`src/rtl/apb_field_bank.sv`:
```
// apb_field_bank: APB4 bank of N_REGS single-field registers, each with an
// elaboration-time hardware access mode (RW, RW_HWWE, RW_HWWEL, W1C_STICKY).
// Build macro APB_FIELD_BANK_SLVERR_EN: out-of-range accesses return PSLVERR=1.
module apb_field_bank #(
    parameter int unsigned               G_ADDR_WIDTH = 6,
    parameter int unsigned               N_REGS       = 8,
    parameter int unsigned               FIELD_W      = 8,
    parameter logic [2*N_REGS-1:0]       MODE         = '0,
    parameter logic [N_REGS*FIELD_W-1:0] RESET_VAL    = '0
) (
    input  logic                        clk,
    input  logic                        rst,
    input  logic                        s_apb_psel,
    input  logic                        s_apb_penable,
    input  logic                        s_apb_pwrite,
    input  logic [2:0]                  s_apb_pprot,
    input  logic [G_ADDR_WIDTH-1:0]     s_apb_paddr,
    input  logic [31:0]                 s_apb_pwdata,
    input  logic [3:0]                  s_apb_pstrb,
    output logic                        s_apb_pready,
    output logic [31:0]                 s_apb_prdata,
    output logic                        s_apb_pslverr,
    input  logic [N_REGS*FIELD_W-1:0]   hwif_in_next,
    input  logic [N_REGS-1:0]           hwif_in_we,
    output logic [N_REGS*FIELD_W-1:0]   hwif_out_value,
    output logic                        irq
);

    localparam int unsigned IDX_W   = G_ADDR_WIDTH - 2;
    localparam logic [1:0]  M_RW    = 2'd0;
    localparam logic [1:0]  M_HWWE  = 2'd1;
    localparam logic [1:0]  M_HWWEL = 2'd2;

    typedef enum logic {ST_IDLE, ST_ACK} state_t;

    state_t               state_q, state_d;
    logic [FIELD_W-1:0]   val_q [N_REGS];
    logic [FIELD_W-1:0]   val_d [N_REGS];
    logic                 pready_q, pready_d;
    logic [31:0]          prdata_q, prdata_d;
    logic                 pslverr_q, pslverr_d;
    logic                 irq_q, irq_d;

    logic [IDX_W-1:0]     idx;
    logic                 in_range;
    logic                 access;
    logic                 sw_wr;
    logic [FIELD_W-1:0]   wr_mask;
    logic [FIELD_W-1:0]   wr_data;
    logic [FIELD_W-1:0]   rd_field;

    // Address decode, byte-lane mask and read mux
    always_comb begin
        idx      = s_apb_paddr[G_ADDR_WIDTH-1:2];
        in_range = (32'(idx) < N_REGS);
        access   = (state_q == ST_IDLE) && s_apb_psel && s_apb_penable;
        sw_wr    = access && s_apb_pwrite && in_range;
        wr_data  = s_apb_pwdata[FIELD_W-1:0];
        wr_mask  = '0;
        for (int unsigned b = 0; b < FIELD_W; b++) begin
            wr_mask[b] = s_apb_pstrb[2'(b >> 3)];
        end
        rd_field = '0;
        for (int unsigned i = 0; i < N_REGS; i++) begin
            if (in_range && (32'(idx) == i)) begin
                rd_field = val_q[i];
            end
        end
    end

    // Per-register next value: hardware load or sticky set takes precedence
    always_comb begin : reg_next
        logic               hit;
        logic [FIELD_W-1:0] hw_next;
        logic [FIELD_W-1:0] sw_val;
        logic [FIELD_W-1:0] clr;
        logic [FIELD_W-1:0] set;
        hit     = 1'b0;
        hw_next = '0;
        sw_val  = '0;
        clr     = '0;
        set     = '0;
        for (int unsigned i = 0; i < N_REGS; i++) begin
            hit      = sw_wr && (32'(idx) == i);
            hw_next  = hwif_in_next[i*FIELD_W +: FIELD_W];
            sw_val   = (val_q[i] & ~wr_mask) | (wr_data & wr_mask);
            val_d[i] = val_q[i];
            case (MODE[2*i +: 2])
                M_RW: begin
                    if (hit) val_d[i] = sw_val;
                end
                M_HWWE: begin
                    if (hwif_in_we[i])  val_d[i] = hw_next;
                    else if (hit)       val_d[i] = sw_val;
                end
                M_HWWEL: begin
                    if (!hwif_in_we[i]) val_d[i] = hw_next;
                    else if (hit)       val_d[i] = sw_val;
                end
                default: begin
                    clr      = hit ? (wr_data & wr_mask) : '0;
                    set      = hwif_in_we[i] ? hw_next : '0;
                    val_d[i] = (val_q[i] & ~clr) | set;
                end
            endcase
        end
    end

    // Control FSM and registered APB response
    always_comb begin
        state_d   = state_q;
        pready_d  = 1'b0;
        prdata_d  = '0;
        pslverr_d = 1'b0;
        case (state_q)
            ST_IDLE: begin
                if (access) begin
                    state_d  = ST_ACK;
                    pready_d = 1'b1;
                    if (!s_apb_pwrite) prdata_d = 32'(rd_field);
`ifdef APB_FIELD_BANK_SLVERR_EN
                    pslverr_d = !in_range;
`endif
                end
            end
            ST_ACK:  state_d = ST_IDLE;
            default: state_d = ST_IDLE;
        endcase
    end

    // Interrupt: any set bit in any sticky register, delayed one cycle
    always_comb begin
        irq_d = 1'b0;
        for (int unsigned i = 0; i < N_REGS; i++) begin
            if (MODE[2*i +: 2] == 2'd3) irq_d = irq_d | (|val_q[i]);
        end
    end

    // State and value registers with synchronous active-low reset
    always_ff @(posedge clk) begin
        if (!rst) begin
            state_q   <= ST_IDLE;
            pready_q  <= 1'b0;
            prdata_q  <= '0;
            pslverr_q <= 1'b0;
            irq_q     <= 1'b0;
            for (int unsigned i = 0; i < N_REGS; i++) begin
                val_q[i] <= RESET_VAL[i*FIELD_W +: FIELD_W];
            end
        end else begin
            state_q   <= state_d;
            pready_q  <= pready_d;
            prdata_q  <= prdata_d;
            pslverr_q <= pslverr_d;
            irq_q     <= irq_d;
            for (int unsigned i = 0; i < N_REGS; i++) begin
                val_q[i] <= val_d[i];
            end
        end
    end

    for (genvar g = 0; g < N_REGS; g++) begin : g_out
        assign hwif_out_value[g*FIELD_W +: FIELD_W] = val_q[g];
    end

    assign s_apb_pready  = pready_q;
    assign s_apb_prdata  = prdata_q;
    assign s_apb_pslverr = pslverr_q;
    assign irq           = irq_q;

    // Protection bits, address byte offset and upper data lanes carry no meaning here
    logic unused_ok;
    assign unused_ok = ^{s_apb_pprot, s_apb_paddr[1:0], s_apb_pwdata, s_apb_pstrb,
                         hwif_in_next, hwif_in_we};

endmodule
```
`config.mk`:
```
export PLATFORM = ihp-sg13g2
export DESIGN_NAME = apb_field_bank
export DESIGN_NICKNAME = d
export VERILOG_FILES = /design/src/rtl/apb_field_bank.sv
export SDC_FILE = /design/constraint.sdc
export NUM_CORES = 1
export LEC_CHECK = 0
export ABC_AREA = 1
export BUFFER_PORTS_ARGS = -buffer_cell sg13g2_buf_2
export CAP_MARGIN = 20
export CORE_MARGIN = 35
export CORE_UTILIZATION = 52
export DETAILED_ROUTE_END_ITERATION = 7
export PLACE_DENSITY_LB_ADDON = 0.2
export SYNTH_ARGS = -nofsm -noshare
export SYNTH_HDL_FRONTEND = slang
export SYNTH_SLANG_ARGS = --single-unit
export TNS_END_PERCENT = 5
```
`constraint.sdc`:
```
create_clock -name clk -period 2.7 [get_ports clk]
set_input_delay 0.27 -clock clk [delete_from_list [all_inputs] [get_ports clk]]
set_output_delay 0.27 -clock clk [all_outputs]
set_load 0.005 [all_outputs]
```
==> metrics.yaml, run 1 <==
max_freq_mhz: 645
die_ar_sq_mm: 0.0363
antenna_diodes: 0
final_layout_size_suffix_gt1_share_pct: 19.1
layout.filler_cells: 773
io_buffers: 90
antenna_found_initial: 0
firstDrtPassIters: 4
library_cells_used_by_synthesis: 20
worst_pin_slew_ns: 0.713
insertion_delay_ns: 0.34
clkPwrFrac_pct: 32.3
sequentialPowerShare_pct: 62.5
final.period_utilization_pct: 57.4
netlist_instances: 552
critical_path.max_fanout: 8
global_route.usage.metal4_pct: 0.251
combPwrFrac_pct: 5.2
grt.busiest_layer: "Metal2"
post_cts_resized: 0
cap_violations: 0
die-width_um: 191
wire_length_of_the_first_global_routing_pass_mm: 29.5
finalHoldViolCount: 0
num-nets-final: 861
timing.critical_path.cells: "inv_1, nand4_1, nor3_2, nor2_1, nor2_1"
critical_path.top_delay_family: "simple AND/OR/NAND/NOR gates"
drt_first_iter_violations: 263
run_status: "finished, violations left"
path_class: "reg2reg"
metal2_track_demand_over_resource_pct: 17.3
synth_seq_cells: 73
final_antenna_net_count: 0
grt_max_degree: 17
grtUsageTotal_pct: 7.43
detail_route.drc_violations: 0
numClockSinks: 73
multi_input_combinational_cell_area_sq_mm: 0.00333
critPathMaxStageDelay_ns: 0.57
final.setup_skew_ns: 0.00360
power_density_mw_per_mm2: 254
gp_congestion: 0.551
post-place-ws_ns: 1.02
cts_buffer_depth: 2
power_switching_uw: 400
max_slew_headroom_pct: 71.5
setup_viol: 0
grt_setup_unrepaired: "false"
start_kind: "flip-flop"
synth.top_cell.area_share_pct: 47.3
ir_worst_vdd_mv: 7.44
final_common_cell: "nor2_1"
ff_latch_area_sq_mm: 0.00358
power.static_leakage_uw: 0.340
postCtsSetupRepairBufs: 0
sw_frac_of_total_pct: 17.0
holdCritPathClass: "in2reg"
yosys_warnings: 1
number_of_max_fanout_violations_in_the_final_report: 1
final.setup.worst_slack_ns: 1.15
floorplan.core_area_sq_mm: 0.0141
tritoncts: "done"
critical_path_required_ns: 2.91
finalWirelength_mm: 20.4
post-route-min-period_ns: 1.55
dp_hpwl_mm: 16.5
io-pin-count: 221
grt.metal3_usage_pct: 12.6
synth.largest_area_cell: "dfrbpq_1"
avgSynthCellArea_sq_um: 13.7
start_util_pct: 53.6
totalNegativeSetupSlack_ns: 0
clkTransAtPathRegs_ns: 0.03
ys_seq_area_share_pct: 47.3
postCtsHoldBufs: 0
tritoncts_buffer_count: 17
post_drt_wl_per_cell_um: 27.4
post_synth_instance_area_sq_mm: 0.00756
fp-row-count: 31
well_taps: 0
violated_checks: "fanout limit"
slew_violations: 0
vias_per_cell: 5.51
die_height_um: 191
synth_area_leaders: "dfrbpq_1 47%, nor2_1 14%, nand3_1 14%, nand2_1 9.5%, buf_1 3.2%"
worstSetupEndpointType: "flip-flop"
root_buffer: "buf_4"
first_global_vias: 3988
routed-via-count: 4102
critical_path.slowest_cell: "nand4_1"
area_delta_synth_final_pct: 22.1
gr-total-overflow: 0
intPower_uw: 1950
path_common_cell: "nor2_1"
critPathArrivalTime_ns: 1.76
htree_levels: 4
most-common-layout-cells: "142 x nor2_1, 113 x nand3_1, 99 x nand2_1"
path_buf_inv: 1
-- Yosys cell counts (all sizes together) --
cell,n
nand4,1
a21oi,8
tielo,1
inv,18
nor3,7
nand3,113
nor2b,1
nand2,107
tiehi,1
dfrbpq,73
buf,55
nor2,159
o21ai,8
-- through the flow --
step           hold slack [ns]  cells  total power, uW  area [sq um]  util, %
3_3_place_gp             0.309    720             1590          8810     62.4
6_report                 0.129    744             2350          9240     65.4
3_5_place_dp             0.313    720             1600          8810     62.4
4_1_cts                  0.109    744             2350          9240     65.4
5_1_grt                 0.0945    744             2420          9240     65.4
2_1_floorplan            0.303    649             1570          8270        -
-- worst register-to-register path, delay by kind of cell, from the launching register on --
kind | cells | stage delay, ns
flops | 1 | 0.18
simple gates | 4 | 1.20
buf+inv | 1 | 0.04
-- sequential cells by signal, indices dropped and copies added (netlist names) --
| signal | flops |
|---|---|
| s_apb_prdata | 8 |
| state_q | 1 |
| val_q | 64 |
-- worst paths after layout --
check | from | end | slack [ns] | cells past startpoint
setup / recovery | state_q | val_q[0][18] | 1.15 | 5
hold / removal | rst | val_q[1][13] | 0.13 | 3
hold reg to reg | val_q[1][12] | val_q[1][12] | 0.32 | 2
setup reg to reg | state_q | val_q[0][18] | 1.15 | 5
-- layer usage --
metal / wire length, um / part of all wire [%] / up-vias
Metal1: - / - / 2083
Metal2: 9830 / 48 / 1861
Metal3: 9760 / 48 / 156
Metal4: 797 / 3.9 / 2
Metal5: 9 / 0.044 / -
-- cell type report --
cell class	instances	area share [%]
clock buffers	17	4.24
multi-input cells	404	36.0
inverters	18	1.16
clock inverters	7	0.413
repair buffers	126	11.7
flip-flops and latches	73	38.7
tie cells	99	7.78
-- power groups by stage --
stage          registers, uW  clock network (uW)  logic [uW]
3_5_place_dp            1480                   0         113
2_1_floorplan           1480                   0        89.1
4_1_cts                 1470                 770         113
5_1_grt                 1470                 818         135
6_report                1470                 759         121
3_3_place_gp            1480                   0         109
-- logic make-up (layout without fill, tap and decap cells) --
family	after synthesis	count (layout)	share of synthesized area (%)
AND/OR/NAND/NOR	388	388	42.0
flip-flops	73	73	47.3
buffers and inverters	73	168	8.56
AO/OA/AOI/OAI	16	16	1.92
other	2	99	0.192
No activity file was read; power rests on OpenSTA's default activity.
==> run 2: changes to the inputs <==
--- a/config.mk
+++ b/config.mk
@@ -9,7 +9,7 @@
 export BUFFER_PORTS_ARGS = -buffer_cell sg13g2_buf_2
 export CAP_MARGIN = 20
 export CORE_MARGIN = 35
-export CORE_UTILIZATION = 52
+export CORE_UTILIZATION = 44
 export DETAILED_ROUTE_END_ITERATION = 7
 export PLACE_DENSITY_LB_ADDON = 0.2
 export SYNTH_ARGS = -nofsm -noshare
==> constraint.sdc (replaced) <==
create_clock -name clk -period 1.4 [get_ports clk]
set_input_delay 0.14 -clock clk [delete_from_list [all_inputs] [get_ports clk]]
set_output_delay 0.14 -clock clk [all_outputs]
set_load 0.005 [all_outputs]
==> metrics.yaml, run 2 (same netlist as run 1, synthesis figures left out) <==
number_of_max_fanout_violations_in_the_final_report: 1  # unchanged
critical_path.top_delay_family: "buffers and inverters"
path_class: "in2reg"
slew_violations: 0  # unchanged
cap_violations: 0  # unchanged
power_density_mw_per_mm2: 480  # +89%
timing.rr.start: "state_q"
io_buffers: 90  # unchanged
num-nets-final: 876  # +1.7%
final_common_cell: "nor2_1"
final.period_utilization_pct: 93.4
largest_register_ffs: 64  # unchanged
critical_path_required_ns: 1.60  # -1.31 ns
die_ar_sq_mm: 0.0404  # +11%
tritoncts_buffer_count: 17  # unchanged
totalNegativeSetupSlack_ns: 0  # unchanged
ir_worst_vdd_mv: 16.7  # +120%
post_drt_wl_per_cell_um: 27.5  # +0.43%
critical_path.slowest_cell: "dlygate4sd3_1"
grt_setup_unrepaired: "false"
violated_checks: "fanout limit"
timing.critical_path.cells: "dlygate4sd3_1, buf_2, nand3_1, dlygate4sd3_1, nor2b_1, nand2_2, a21oi_1"
wire_length_of_the_first_global_routing_pass_mm: 30.7  # +4.2%
die-width_um: 201  # +5.5%
run_status: "finished, violations left"
tritoncts: "done"
antenna_diodes: 0  # unchanged
start_util_pct: 46.3  # -7.3 points
gr-total-overflow: 0  # unchanged
power.static_leakage_uw: 0.461  # +36%
critPathMaxStageDelay_ns: 0.43  # -0.14 ns
grt_max_degree: 17  # unchanged
register_name_with_the_most_flops: "val_q"
area_delta_synth_final_pct: 25.4
setup_viol: 0  # unchanged
path_buf_inv: 3  # +2
insertion_delay_ns: 0.34  # about the same
worstSetupEndpointType: "flip-flop"
max_freq_mhz: 765
cts_buffer_depth: 2  # unchanged
first_global_vias: 4160  # +4.3%
io-pin-count: 221  # unchanged
htree_levels: 4  # unchanged
reg2reg_setup_slack_ns: 0.10  # -1.05 ns
final.setup_skew_ns: 0.00508  # +0.00148 ns
critical_path.max_fanout: 8  # unchanged
min_to: "val_q[0][5]"
vias_per_cell: 5.35  # -3.0%
timing.hold.worst_path_depth: 3  # unchanged
critPathArrivalTime_ns: 1.50  # -0.26 ns
gp_congestion: 0.542  # -1.7%
finalHoldViolCount: 0  # unchanged
firstDrtPassIters: 5  # +1
fp-row-count: 33  # +6.5%
antenna_found_initial: 0  # unchanged
numClockSinks: 73  # unchanged
final_antenna_net_count: 0  # unchanged
dp_hpwl_mm: 17.1  # +3.3%
reg2reg_depth: 6  # +1
grtUsageTotal_pct: 7.02  # -0.41 points
routed-via-count: 4061  # -1.0%
clkTransAtPathRegs_ns: 0.03  # about the same
start_kind: "primary input"
path_common_cell: "dlygate4sd3_1"
postCtsSetupRepairBufs: 0  # unchanged
die_height_um: 201  # +5.5%
timing.hold.worst.start: "s_apb_pwdata[5]"
post-route-min-period_ns: 1.31
worst_pin_slew_ns: 0.360  # -0.354 ns
floorplan.core_area_sq_mm: 0.0163  # +16%
most-common-layout-cells: "142 x nor2_1, 113 x nand3_1, 98 x nand2_1, 98 x buf_2"
root_buffer: "buf_4"
timing.rr.end: "s_apb_prdata[0]"
finalWirelength_mm: 20.9  # +2.5%
final_layout_size_suffix_gt1_share_pct: 20.6  # +1.5 points
holdCritPathClass: "in2reg"
fin_hold_ws_ns: 0.0176  # -0.111 ns
drt_first_iter_violations: 209  # -21%
max_slew_headroom_pct: 85.6  # +14 points
detail_route.drc_violations: 0  # unchanged
well_taps: 0  # unchanged
[run 2: final cells by class]
| type | count | area (sq um) |
|---|---|---|
| Timing Repair Buffer | 141 | 1330 |
| Clock buffer | 17 | 392 |
| Sequential cell | 73 | 3580 |
| Multi-Input combinational cell | 404 | 3330 |
| Inverter | 18 | 107 |
| Tie cell | 99 | 719 |
| Fill cell | 968 | 6860 |
| Clock inverter | 7 | 38.1 |
[run 2: what timing repair did]
item,in CTS,in global routing
resized for setup,0,1
hold buffers,3,3
setup endpoints to repair,0,8
hold endpoints to repair,2,3
[run 2: metal layers]
metal   track usage [%]  wire length [um]
Metal2             16.3             10400
Metal5                0                 0
Metal3             12.2             10100
Metal4           0.0219               472
[run 2: worst max path at each step]
stage | from | endpoint | depth (start not counted)
floorplan | state_q | val_q[0][10] | 8
global placement | s_apb_paddr[4] | s_apb_prdata[0] | 9
detailed placement | s_apb_paddr[4] | s_apb_prdata[0] | 9
CTS | state_q | s_apb_prdata[3] | 6
global route | state_q | s_apb_prdata[3] | 6
finish | s_apb_psel | s_apb_prdata[0] | 7
[run 2: worst reg2reg max path: stages (launching register included)]
cell and delay (ns):
dfrbpq_1 0.18, inv_1 0.04, nand3_1 0.11, dlygate4sd3_1 0.43, nor2b_1 0.09, nand2_2 0.17
a21oi_1 0.14
[run 2: metrics by stage]
stage               utilization [%]  instances  cell area [sq um]  total power [uW]  setup WS [ns]
floorplan                         -        649               8270              3030          0.525
detailed placement             54.8        729               8960              3100          0.162
CTS                            57.7        756               9440              4550         0.0180
finish                         58.1        759               9490              4550         0.0931
global placement               54.8        729               8960              3090          0.166
global route                   58.1        759               9490              4690        0.00338
[run 2: power by group]
group          internal (uW)  total (uW)  switching [uW]
registers               2830        2830            4.16
clock network            876        1460             580
logic                   77.5         262             184
total                   3780        4550             769
==> run 3: changes to the inputs <==
--- a/config.mk
+++ b/config.mk
@@ -8,9 +8,13 @@
 export ABC_AREA = 1
 export BUFFER_PORTS_ARGS = -buffer_cell sg13g2_buf_2
 export CAP_MARGIN = 20
+export CELL_PAD_IN_SITES_DETAIL_PLACEMENT = 0
+export CELL_PAD_IN_SITES_GLOBAL_PLACEMENT = 2
 export CORE_MARGIN = 35
-export CORE_UTILIZATION = 44
+export CORE_UTILIZATION = 26
+export CTS_BUF_LIST = sg13g2_buf_8
 export DETAILED_ROUTE_END_ITERATION = 7
+export MAX_ROUTING_LAYER = Metal4
 export PLACE_DENSITY_LB_ADDON = 0.2
 export SYNTH_ARGS = -nofsm -noshare
 export SYNTH_HDL_FRONTEND = slang
==> metrics.yaml, run 3 (same netlist as run 1, synthesis figures left out) <==
critical_path_required_ns: 1.52  # -0.08 ns
fin_hold_ws_ns: 0.112  # +0.0947 ns
die-width_um: 241  # +20%
io_buffers: 90  # unchanged
wl_metal3_mm: 11.5  # +14%
layout.filler_cells: 1965  # +100%
violated_checks: "fanout limit"
min_to: "val_q[1][13]"
max_slew_headroom_pct: 86.3  # +0.65 points
max_freq_mhz: 779  # +1.8%
path_class: "reg2reg"
start_kind: "flip-flop"
dp_hpwl_mm: 19.4  # +14%
post_drt_wl_per_cell_um: 31.0  # +13%
worstSetupEndpointType: "flip-flop"
insertion_delay_ns: 0.24  # -0.10 ns
antenna_found_initial: 0  # unchanged
cap_violations: 0  # unchanged
tritoncts_buffer_count: 17  # unchanged
clkTransAtPathRegs_ns: 0.03  # about the same
well_taps: 0  # unchanged
fin_area_sq_mm: 0.00954  # +0.57%
drt_first_iter_violations: 135  # -35%
post-route-min-period_ns: 1.28  # -0.0237 ns
detail_route.drc_violations: 0  # unchanged
run_status: "finished, violations left"
timing.rr.start: "state_q"
metal4_wirelength_um: 245  # -48%
finalHoldViolCount: 0  # unchanged
critical_path.max_fanout: 8  # unchanged
gr-total-overflow: 0  # unchanged
start_util_pct: 26.7  # -20 points
largest_register_ffs: 64  # unchanged
tritoncts: "done"
gp_congestion: 0.662  # +22%
grt_max_degree: 17  # unchanged
final.setup_skew_ns: 0.0103  # +0.00524 ns
final_antenna_net_count: 0  # unchanged
grtUsageTotal_pct: 7.60  # +0.58 points
final_common_cell: "nor2_1"
most-common-layout-cells: "142 x nor2_1, 113 x nand3_1, 99 x nand2_1"
first_global_vias: 4179  # +0.46%
root_buffer: "buf_8"
totalNegativeSetupSlack_ns: 0  # unchanged
antenna_diodes: 0  # unchanged
final_layout_size_suffix_gt1_share_pct: 20.1  # -0.42 points
fp-row-count: 44  # +33%
finalWirelength_mm: 23.9  # +14%
die_ar_sq_mm: 0.0579  # +43%
final.setup.worst_slack_ns: 0.117  # +0.0237 ns
power_density_mw_per_mm2: 483  # +0.73%
vias_per_cell: 5.07  # -5.3%
area_delta_synth_final_pct: 26.2
postCtsHoldBufs: 0  # -3
timing.hold.worst.start: "rst"
numClockSinks: 73  # unchanged
wirelength_metal2_mm: 12.1  # +17%
cts_buffer_depth: 2  # unchanged
firstDrtPassIters: 4  # -1
io-pin-count: 221  # unchanged
slew_violations: 0  # unchanged
reg2reg_depth: 11  # +5
reg2reg_setup_slack_ns: 0.12  # +0.02 ns
routed-via-count: 3903  # -3.9%
floorplan.core_area_sq_mm: 0.0283  # +73%
post-place-ws_ns: -0.0196  # -0.182 ns
register_name_with_the_most_flops: "val_q"
holdCritPathClass: "in2reg"
htree_levels: 4  # unchanged
timing.rr.end: "val_q[0][11]"
die_height_um: 241  # +20%
wire_length_of_the_first_global_routing_pass_mm: 33.6  # +9.3%
power.static_leakage_uw: 1.20  # +160%
number_of_max_fanout_violations_in_the_final_report: 1  # unchanged
timing.hold.worst_path_depth: 3  # unchanged
final.period_utilization_pct: 91.7  # -1.7 points
num-nets-final: 887  # +1.3%
critPathArrivalTime_ns: 1.40  # -0.10 ns
ir_worst_vdd_mv: 5.18  # -69%
post_dp_cell_area_sq_mm: 0.00909  # +1.4%
setup_viol: 0  # unchanged
worst_pin_slew_ns: 0.344  # -0.0162 ns
## run 3: final cells by class
| cell class | instances | area [sq um] | area share, % |
|---|---|---|---|
| clock buffer | 17 | 401 | 4.20 |
| tie | 99 | 719 | 7.53 |
| clock inverter | 7 | 38.1 | 0.399 |
| inverter | 18 | 107 | 1.12 |
| timing repair buffer | 152 | 1380 | 14.4 |
| sequential | 73 | 3580 | 37.5 |
| multi-input combinational | 404 | 3330 | 34.8 |
## run 3: worst max path at each step
stage | from | to | slack, ns | depth (start not counted)
global placement | s_apb_paddr[2] | s_apb_prdata[3] | 0.12 | 8
floorplan | state_q | val_q[0][10] | 0.53 | 8
global route | state_q | val_q[0][11] | -0.002 | 11
finish | state_q | val_q[0][11] | 0.12 | 11
detailed placement | s_apb_penable | val_q[1][0] | -0.02 | 11
CTS | state_q | val_q[1][0] | 0.05 | 11
## run 3: worst max-delay path, cell delays in order, from the launching register on
cell and delay [ns]:
dfrbpq_1 0.17, inv_1 0.04, nand3_1 0.12, nor2_2 0.12, buf_8 0.11, buf_2 0.13, buf_2 0.11, buf_2 0.12
buf_1 0.08, nand3_1 0.07, nand2_1 0.05, nor2_1 0.03
## run 3: what timing repair did
item / in CTS / in global routing
pin swaps: 0 / 2
endpoints found under the setup margin: 2 / 8
setup buffers: 0 / 2
gates resized for setup: 1 / 1
## run 3: per-stage QoR
stage	total power, uW	utilization (%)	std cells
3_3_place_gp	3120	32.0	742
6_report	4610	33.7	770
5_1_grt	4770	33.7	770
3_5_place_dp	3120	32.1	744
4_1_cts	4650	33.6	768
2_1_floorplan	3030	-	649
## run 3: metal layers
layer / GRT usage [%] / vias to the layer above / part of all wire, %
Metal5: - / - / 0
Metal4: 0.00740 / 0 / 1.0
Metal3: 9.77 / 34 / 48
Metal2: 12.5 / 1726 / 51
Metal1: - / 2143 / -
## run 3: power breakdown
group,switching [uW],internal (uW)
logic,194,76.0
clock network,606,898
registers,3.98,2830
